==> src/rtl/boot_mem_sched_if.sv <==
// Boot memory scheduler bus: loader pulses, core request path and shared memory port.
interface boot_mem_sched_if;
    logic        instr_valid;
    logic [31:0] instr_addr;
    logic [31:0] instr_data;
    logic        data_valid;
    logic [31:0] data_addr;
    logic [31:0] data_data;
    logic        load_done;
    logic        core_req;
    logic        core_we;
    logic [31:0] core_addr;
    logic [31:0] core_wdata;
    logic        mem_ready;
    logic        mem_en;
    logic        mem_we;
    logic        mem_sel;
    logic [31:0] mem_addr;
    logic [31:0] mem_wdata;
    logic        core_grant;
    logic        init_end;
    logic        overflow_err;

    modport slave (
        input  instr_valid, instr_addr, instr_data, data_valid, data_addr, data_data,
               load_done, core_req, core_we, core_addr, core_wdata, mem_ready,
        output mem_en, mem_we, mem_sel, mem_addr, mem_wdata, core_grant, init_end, overflow_err
    );

    modport master (
        output instr_valid, instr_addr, instr_data, data_valid, data_addr, data_data,
               load_done, core_req, core_we, core_addr, core_wdata, mem_ready,
        input  mem_en, mem_we, mem_sel, mem_addr, mem_wdata, core_grant, init_end, overflow_err
    );
endinterface

==> src/rtl/boot_mem_sched.sv <==
// Queues loader writes into a small FIFO, drains them to memory, then hands the
// memory port over to the core after a one-cycle init_end pulse.
module boot_mem_sched #(
    parameter int DEPTH = 4
) (
    input  logic              clk,
    input  logic              reset,
    boot_mem_sched_if.slave   bus
);
    localparam int PW = $clog2(DEPTH);
    localparam int CW = PW + 1;

    typedef enum logic [1:0] {LOAD, DRAIN, HANDOFF, RUN} state_t;
    typedef struct packed {
        logic        sel;
        logic [31:0] addr;
        logic [31:0] data;
    } entry_t;

    state_t        state;
    entry_t        fifo [DEPTH];
    logic [PW-1:0] wr_ptr, rd_ptr, rd_nxt;
    logic [CW-1:0] count, count_nxt, free, remain;
    logic          en_q, we_q, sel_q, grant_q, init_q, ovf_q;
    logic [31:0]   addr_q, wdata_q;
    logic          loading, pop, push_d, push_i, drop;
    entry_t        ent_d, ent_i, head_nxt;

    always_comb begin
        loading   = (state == LOAD) || (state == DRAIN);
        pop       = loading && en_q && bus.mem_ready;
        // Capacity is judged on occupancy before this cycle's pop: a full FIFO drops.
        free      = CW'(DEPTH) - count;
        push_d    = loading && bus.data_valid && (free != '0);
        push_i    = loading && bus.instr_valid && (free > CW'(push_d));
        drop      = (bus.data_valid && !push_d) || (bus.instr_valid && !push_i);
        ent_d     = {1'b1, bus.data_addr, bus.data_data};
        ent_i     = {1'b0, bus.instr_addr, bus.instr_data};
        count_nxt = count + CW'(push_d) + CW'(push_i) - CW'(pop);
        rd_nxt    = rd_ptr + PW'(pop);
        remain    = count - CW'(pop);
        // When the queue empties this cycle the new head is the first entry being pushed.
        head_nxt  = (remain == '0) ? (push_d ? ent_d : ent_i) : fifo[rd_nxt];
    end

    always_ff @(posedge clk) begin
        if (push_d) fifo[wr_ptr] <= ent_d;
        if (push_i) fifo[wr_ptr + PW'(push_d)] <= ent_i;
    end

    always_ff @(posedge clk) begin
        if (reset) begin
            state   <= LOAD;
            wr_ptr  <= '0;
            rd_ptr  <= '0;
            count   <= '0;
            en_q    <= 1'b0;
            we_q    <= 1'b0;
            sel_q   <= 1'b0;
            addr_q  <= '0;
            wdata_q <= '0;
            grant_q <= 1'b0;
            init_q  <= 1'b0;
            ovf_q   <= 1'b0;
        end else begin
            wr_ptr <= wr_ptr + PW'(push_d) + PW'(push_i);
            rd_ptr <= rd_nxt;
            count  <= count_nxt;
            en_q   <= (count_nxt != '0);
            we_q   <= (count_nxt != '0);
            if (count_nxt != '0) {sel_q, addr_q, wdata_q} <= head_nxt;
            if (drop) ovf_q <= 1'b1;
            init_q <= 1'b0;
            case (state)
                LOAD:    if (bus.load_done) state <= DRAIN;
                DRAIN:   if (count == '0 && !bus.data_valid && !bus.instr_valid) begin
                             state  <= HANDOFF;
                             init_q <= 1'b1;
                         end
                HANDOFF: begin
                             state   <= RUN;
                             grant_q <= 1'b1;
                         end
                default: ;
            endcase
        end
    end

    // grant_q is set exactly when the FSM enters RUN, so it selects the core path.
    assign bus.mem_en       = grant_q ? bus.core_req   : en_q;
    assign bus.mem_we       = grant_q ? bus.core_we    : we_q;
    assign bus.mem_sel      = grant_q ? 1'b1           : sel_q;
    assign bus.mem_addr     = grant_q ? bus.core_addr  : addr_q;
    assign bus.mem_wdata    = grant_q ? bus.core_wdata : wdata_q;
    assign bus.core_grant   = grant_q;
    assign bus.init_end     = init_q;
    assign bus.overflow_err = ovf_q;
endmodule

==> src/flat_wrapper.sv <==
// flat-port wrapper written by rule: the top's interface ports become plain ports
module boot_mem_sched_flat 
#(
    parameter int DEPTH = 4
)
  (clk, reset, bus_instr_valid, bus_instr_addr, bus_instr_data, bus_data_valid, bus_data_addr, bus_data_data, bus_load_done, bus_core_req, bus_core_we, bus_core_addr, bus_core_wdata, bus_mem_ready, bus_mem_en, bus_mem_we, bus_mem_sel, bus_mem_addr, bus_mem_wdata, bus_core_grant, bus_init_end, bus_overflow_err);
  boot_mem_sched_if bus_i ();
  input  logic clk;
  input  logic reset;
  input wire logic [$bits(bus_i.instr_valid)-1:0] bus_instr_valid;
  input wire logic [$bits(bus_i.instr_addr)-1:0] bus_instr_addr;
  input wire logic [$bits(bus_i.instr_data)-1:0] bus_instr_data;
  input wire logic [$bits(bus_i.data_valid)-1:0] bus_data_valid;
  input wire logic [$bits(bus_i.data_addr)-1:0] bus_data_addr;
  input wire logic [$bits(bus_i.data_data)-1:0] bus_data_data;
  input wire logic [$bits(bus_i.load_done)-1:0] bus_load_done;
  input wire logic [$bits(bus_i.core_req)-1:0] bus_core_req;
  input wire logic [$bits(bus_i.core_we)-1:0] bus_core_we;
  input wire logic [$bits(bus_i.core_addr)-1:0] bus_core_addr;
  input wire logic [$bits(bus_i.core_wdata)-1:0] bus_core_wdata;
  input wire logic [$bits(bus_i.mem_ready)-1:0] bus_mem_ready;
  output wire logic [$bits(bus_i.mem_en)-1:0] bus_mem_en;
  output wire logic [$bits(bus_i.mem_we)-1:0] bus_mem_we;
  output wire logic [$bits(bus_i.mem_sel)-1:0] bus_mem_sel;
  output wire logic [$bits(bus_i.mem_addr)-1:0] bus_mem_addr;
  output wire logic [$bits(bus_i.mem_wdata)-1:0] bus_mem_wdata;
  output wire logic [$bits(bus_i.core_grant)-1:0] bus_core_grant;
  output wire logic [$bits(bus_i.init_end)-1:0] bus_init_end;
  output wire logic [$bits(bus_i.overflow_err)-1:0] bus_overflow_err;
  assign bus_i.instr_valid = bus_instr_valid;
  assign bus_i.instr_addr = bus_instr_addr;
  assign bus_i.instr_data = bus_instr_data;
  assign bus_i.data_valid = bus_data_valid;
  assign bus_i.data_addr = bus_data_addr;
  assign bus_i.data_data = bus_data_data;
  assign bus_i.load_done = bus_load_done;
  assign bus_i.core_req = bus_core_req;
  assign bus_i.core_we = bus_core_we;
  assign bus_i.core_addr = bus_core_addr;
  assign bus_i.core_wdata = bus_core_wdata;
  assign bus_i.mem_ready = bus_mem_ready;
  assign bus_mem_en = bus_i.mem_en;
  assign bus_mem_we = bus_i.mem_we;
  assign bus_mem_sel = bus_i.mem_sel;
  assign bus_mem_addr = bus_i.mem_addr;
  assign bus_mem_wdata = bus_i.mem_wdata;
  assign bus_core_grant = bus_i.core_grant;
  assign bus_init_end = bus_i.init_end;
  assign bus_overflow_err = bus_i.overflow_err;
  boot_mem_sched #(.DEPTH(DEPTH)) u_core (.clk(clk), .reset(reset), .bus(bus_i));
endmodule
==> config.mk <==
export PLATFORM = ihp-sg13g2
export DESIGN_NAME = boot_mem_sched_flat
export DESIGN_NICKNAME = d
export VERILOG_FILES = /design/src/rtl/boot_mem_sched_if.sv /design/src/rtl/boot_mem_sched.sv /design/src/flat_wrapper.sv
export SDC_FILE = /design/constraint.sdc
export NUM_CORES = 1
export LEC_CHECK = 0
export BUFFER_PORTS_ARGS = -buffer_cell sg13g2_buf_2
export CAP_MARGIN = 15
export CORE_MARGIN = 20
export CORE_UTILIZATION = 50
export DETAILED_ROUTE_END_ITERATION = 16
export GPL_TIMING_DRIVEN = 0
export MAX_ROUTING_LAYER = Metal4
export PLACE_DENSITY = 0.71
export SLEW_MARGIN = 20
export SYNTH_ARGS = -nofsm -noshare
export SYNTH_HDL_FRONTEND = slang
export SYNTH_SLANG_ARGS = --single-unit
==> constraint.sdc <==
create_clock -name clk -period 2.6 [get_ports clk]
set_clock_uncertainty 0.15 [all_clocks]
set_input_delay 0.39 -clock clk [delete_from_list [all_inputs] [get_ports clk]]
set_output_delay 0.39 -clock clk [all_outputs]
set_load 0.01 [all_outputs]
==> impl_results.md <==
* Synth warn at 1
* Row count at 71
* Mapped cell area at 37,500 µm²
* Final slew viol count at 0
* Synth Instances at 2,206
* Top area cells in the synthesized netlist: dfrbpq_1 44%, mux2_1 13%, a22oi_1 7.5%
* DRC at 0
* Peak Freq at 403 MHz
* GRT Util Overall at 18.0%
* Critical Path Fanout Max at 8
* Status: completed
* Pre-Repair DR Iteration Count at 7
* Startpoint Class: flip-flop
* Initial core utilization at 51.1%
* First-pass GRT wire length at 147,000 µm
* Post-layout min period at 2.48 ns
* Clock Tree Root: buf_8
* Dpl ws at -0.227 ns
* Initial antenna violation count at 0
* Post-DP Area at 42,500 µm²
* Die area at 98,600 µm²
* Max cap viols at 0
* Rel. slew slack at 83.3%
* Dpl cells at 2,856
* Worst-skew pair later-pin latency at 0.34 ns
* Critical R2R Launch: u_core.count[0]
* Die H at 314 µm
* I/O Pins at 270
* CTS buffer count at 52
* Grt Metal2 use at 31.7%
* Post-layout util at 61.2%
* Nets at 3,109
* Detailed Route Iter0 Violations at 1,433
* FILL cells at 3,817
* GRT overflow at 0
* R2R Setup Slk at 0.12 ns
* Via count at 18,400
* TritonCTS clock tree: done
* Synth unique cells at 37
* Number of I/O port buffers at 138
* Vias per cell at 6.32
* Critical Path RT at 2.67 ns
* N_diodes at 0
* Final GP Congestion at 0.657
* Final WS setup at 0.121 ns
* Largest net degree at the start of global routing at 9
* GRT Metal4 Usage at 0.753%
* CTS Buffer Depth at 3
* Syn Area/Cell at 17.0 µm²
* #FFs+latches synth at 338
* Max-fanout violation count at 0
* Hold Path Stages at 2
* Most used cells in the layout excluding fill and tap cells: 338 x dfrbpq_1, 338 x tiehi, 318 x buf_1, 268 x inv_1, 264 x mux2_1
* CP Capture Point: u_core.addr_q[15]
* HPWL Detailed at 78,300 µm
* P&R area growth vs syn at 19.8%
* Layout cell share with drive strength beyond 1 at 16.1%
* RSZ-0062 raised after global routing: false
* Die width at 314 µm
* Clock slew at reported path FFs at 0.03 ns
* Metal3 Use GR at 20.7%
* Worst EP arrival at 2.55 ns
* Vias in the first global route at 18,700
* Crit end category: flip-flop
* Max IR drop VDD at 0.0177 V
* Register-to-Register Path Depth at 13
* H-Tree Depth at 3
* Setup TNS at 0 ns
* Synth top area share at 44.1%
* Final setup viols at 0
* Post-route cell area at 45,000 µm²
* Slew @ Worst Pin at 0.420 ns
* Top_reg_cell synth: dfrbpq_1
* Post-DRT Antenna Nets at 0
* Origin of the worst setup path: u_core.count[0]
* Clock sink count at 338
* Pwr dens at 593 nW/µm²
* HP Class: flip-flop to flip-flop
* Leak Pwr at 2.07 µW
* Period utilisation layout at 95.4%
* Largest area contributor in the netlist: dfrbpq_1
* Worst R2R End: u_core.addr_q[15]
* Tapcell Cnt at 0
* Crit Path Class: flip-flop to flip-flop
* DRT Wirelength at 99,600 µm
* Cell Count, Final, Fillers Out at 2,913
* Core Footprint at 73,400 µm²
* Busiest layer in global routing: Metal2
* Sequential element share of the synthesized area at 44.1%
* Endpoints failing hold at 0
* Routed len/inst at 34.2 µm
-- logic make-up (layout without fill, tap and decap cells) --
| group | Yosys count | count (layout) | share of synthesized area [%] |
|---|---|---|---|
| other | 1 | 338 | 0.0193 |
| AO/OA/AOI/OAI | 610 | 610 | 17.1 |
| multiplexers | 265 | 265 | 12.9 |
| buffers and inverters | 591 | 961 | 14.1 |
| AND/OR/NAND/NOR | 395 | 395 | 11.5 |
| flip-flops | 338 | 338 | 44.1 |
| XOR/XNOR | 6 | 6 | 0.232 |
-- repair_timing --
| item | CTS | global route |
|---|---|---|
| pin swaps | 0 | 0 |
| gates resized for setup | 6 | 18 |
| setup endpoints to repair | 43 | 175 |
| hold buffers | 0 | 0 |
| setup buffers | 0 | 0 |
-- stage by stage --
step                      hold slack [ns]  total power, µW
after detailed placement            0.139            22000
final                               0.147            26700
after floorplan                     0.115            18700
after global routing                0.117            27800
after CTS                           0.111            26500
after global placement              0.126            21000
-- final cells by class --
class,count,area (µm²),area share (%)
Inverter,268,1460,3.24
Multi-Input combinational cell,1276,15700,34.8
Sequential cell,338,16600,36.8
Timing Repair Buffer,313,2570,5.72
Buffer,322,3820,8.51
Clock buffer,58,2430,5.41
Tie cell,338,2450,5.46
-- worst min-delay path by stage --
| stage | startpoint | end | slack [ns] |
|---|---|---|---|
| 2_1_floorplan | u_core.fifo[1][64] | u_core.fifo[1][64] | 0.12 |
| 3_3_place_gp | u_core.fifo[3][64] | u_core.fifo[3][64] | 0.13 |
| 3_5_place_dp | u_core.fifo[0][61] | u_core.fifo[0][61] | 0.14 |
| 4_1_cts | bus_instr_data[16] | u_core.fifo[1][16] | 0.11 |
| 5_1_grt | bus_instr_data[23] | u_core.fifo[3][23] | 0.12 |
| 6_report | u_core.fifo[0][6] | u_core.fifo[0][6] | 0.15 |
-- flip-flops by register name, summed over array words and instances (netlist names), 2 cells and up --
| name | cells |
|---|---|
| u_core.addr_q | 32 |
| u_core.rd_ptr | 2 |
| u_core.fifo | 260 |
| u_core.count | 3 |
| u_core.wdata_q | 32 |
| u_core.state | 2 |
| u_core.wr_ptr | 2 |
-- metal layers --
metal,vias up,routed length [µm]
Metal5,-,0
Metal4,0,5990
Metal3,799,44600
Metal2,8669,49000
Metal1,8941,-
-- power by group --
| group | total (µW) | internal [µW] | switching [µW] |
|---|---|---|---|
| Combinational | 11000 | 5280 | 5720 |
| Sequential | 11100 | 10500 | 613 |
| Clock | 4590 | 2980 | 1610 |
| Total | 26700 | 18700 | 7950 |
-- cells in the mapped netlist, drive strengths merged (15+ instances only) --
master	number
dfrbpq	338
buf	323
nor2	81
inv	268
and2	131
nor2b	72
a22oi	259
o21ai	262
a221oi	69
nor4	65
mux2	264
a21oi	15
-- critical path, cell delays in order, from the launching register on --
cell and delay [ns]:
dfrbpq_1 0.18, buf_8 0.08, buf_1 0.15, nor2_2 0.16, a21o_2 0.15, buf_8 0.07, buf_1 0.19, buf_4 0.18
buf_2 0.19, buf_2 0.15, buf_1 0.20, a221oi_1 0.17, nor4_2 0.21, mux2_1 0.14
Power figures use the tool's default switching activity.
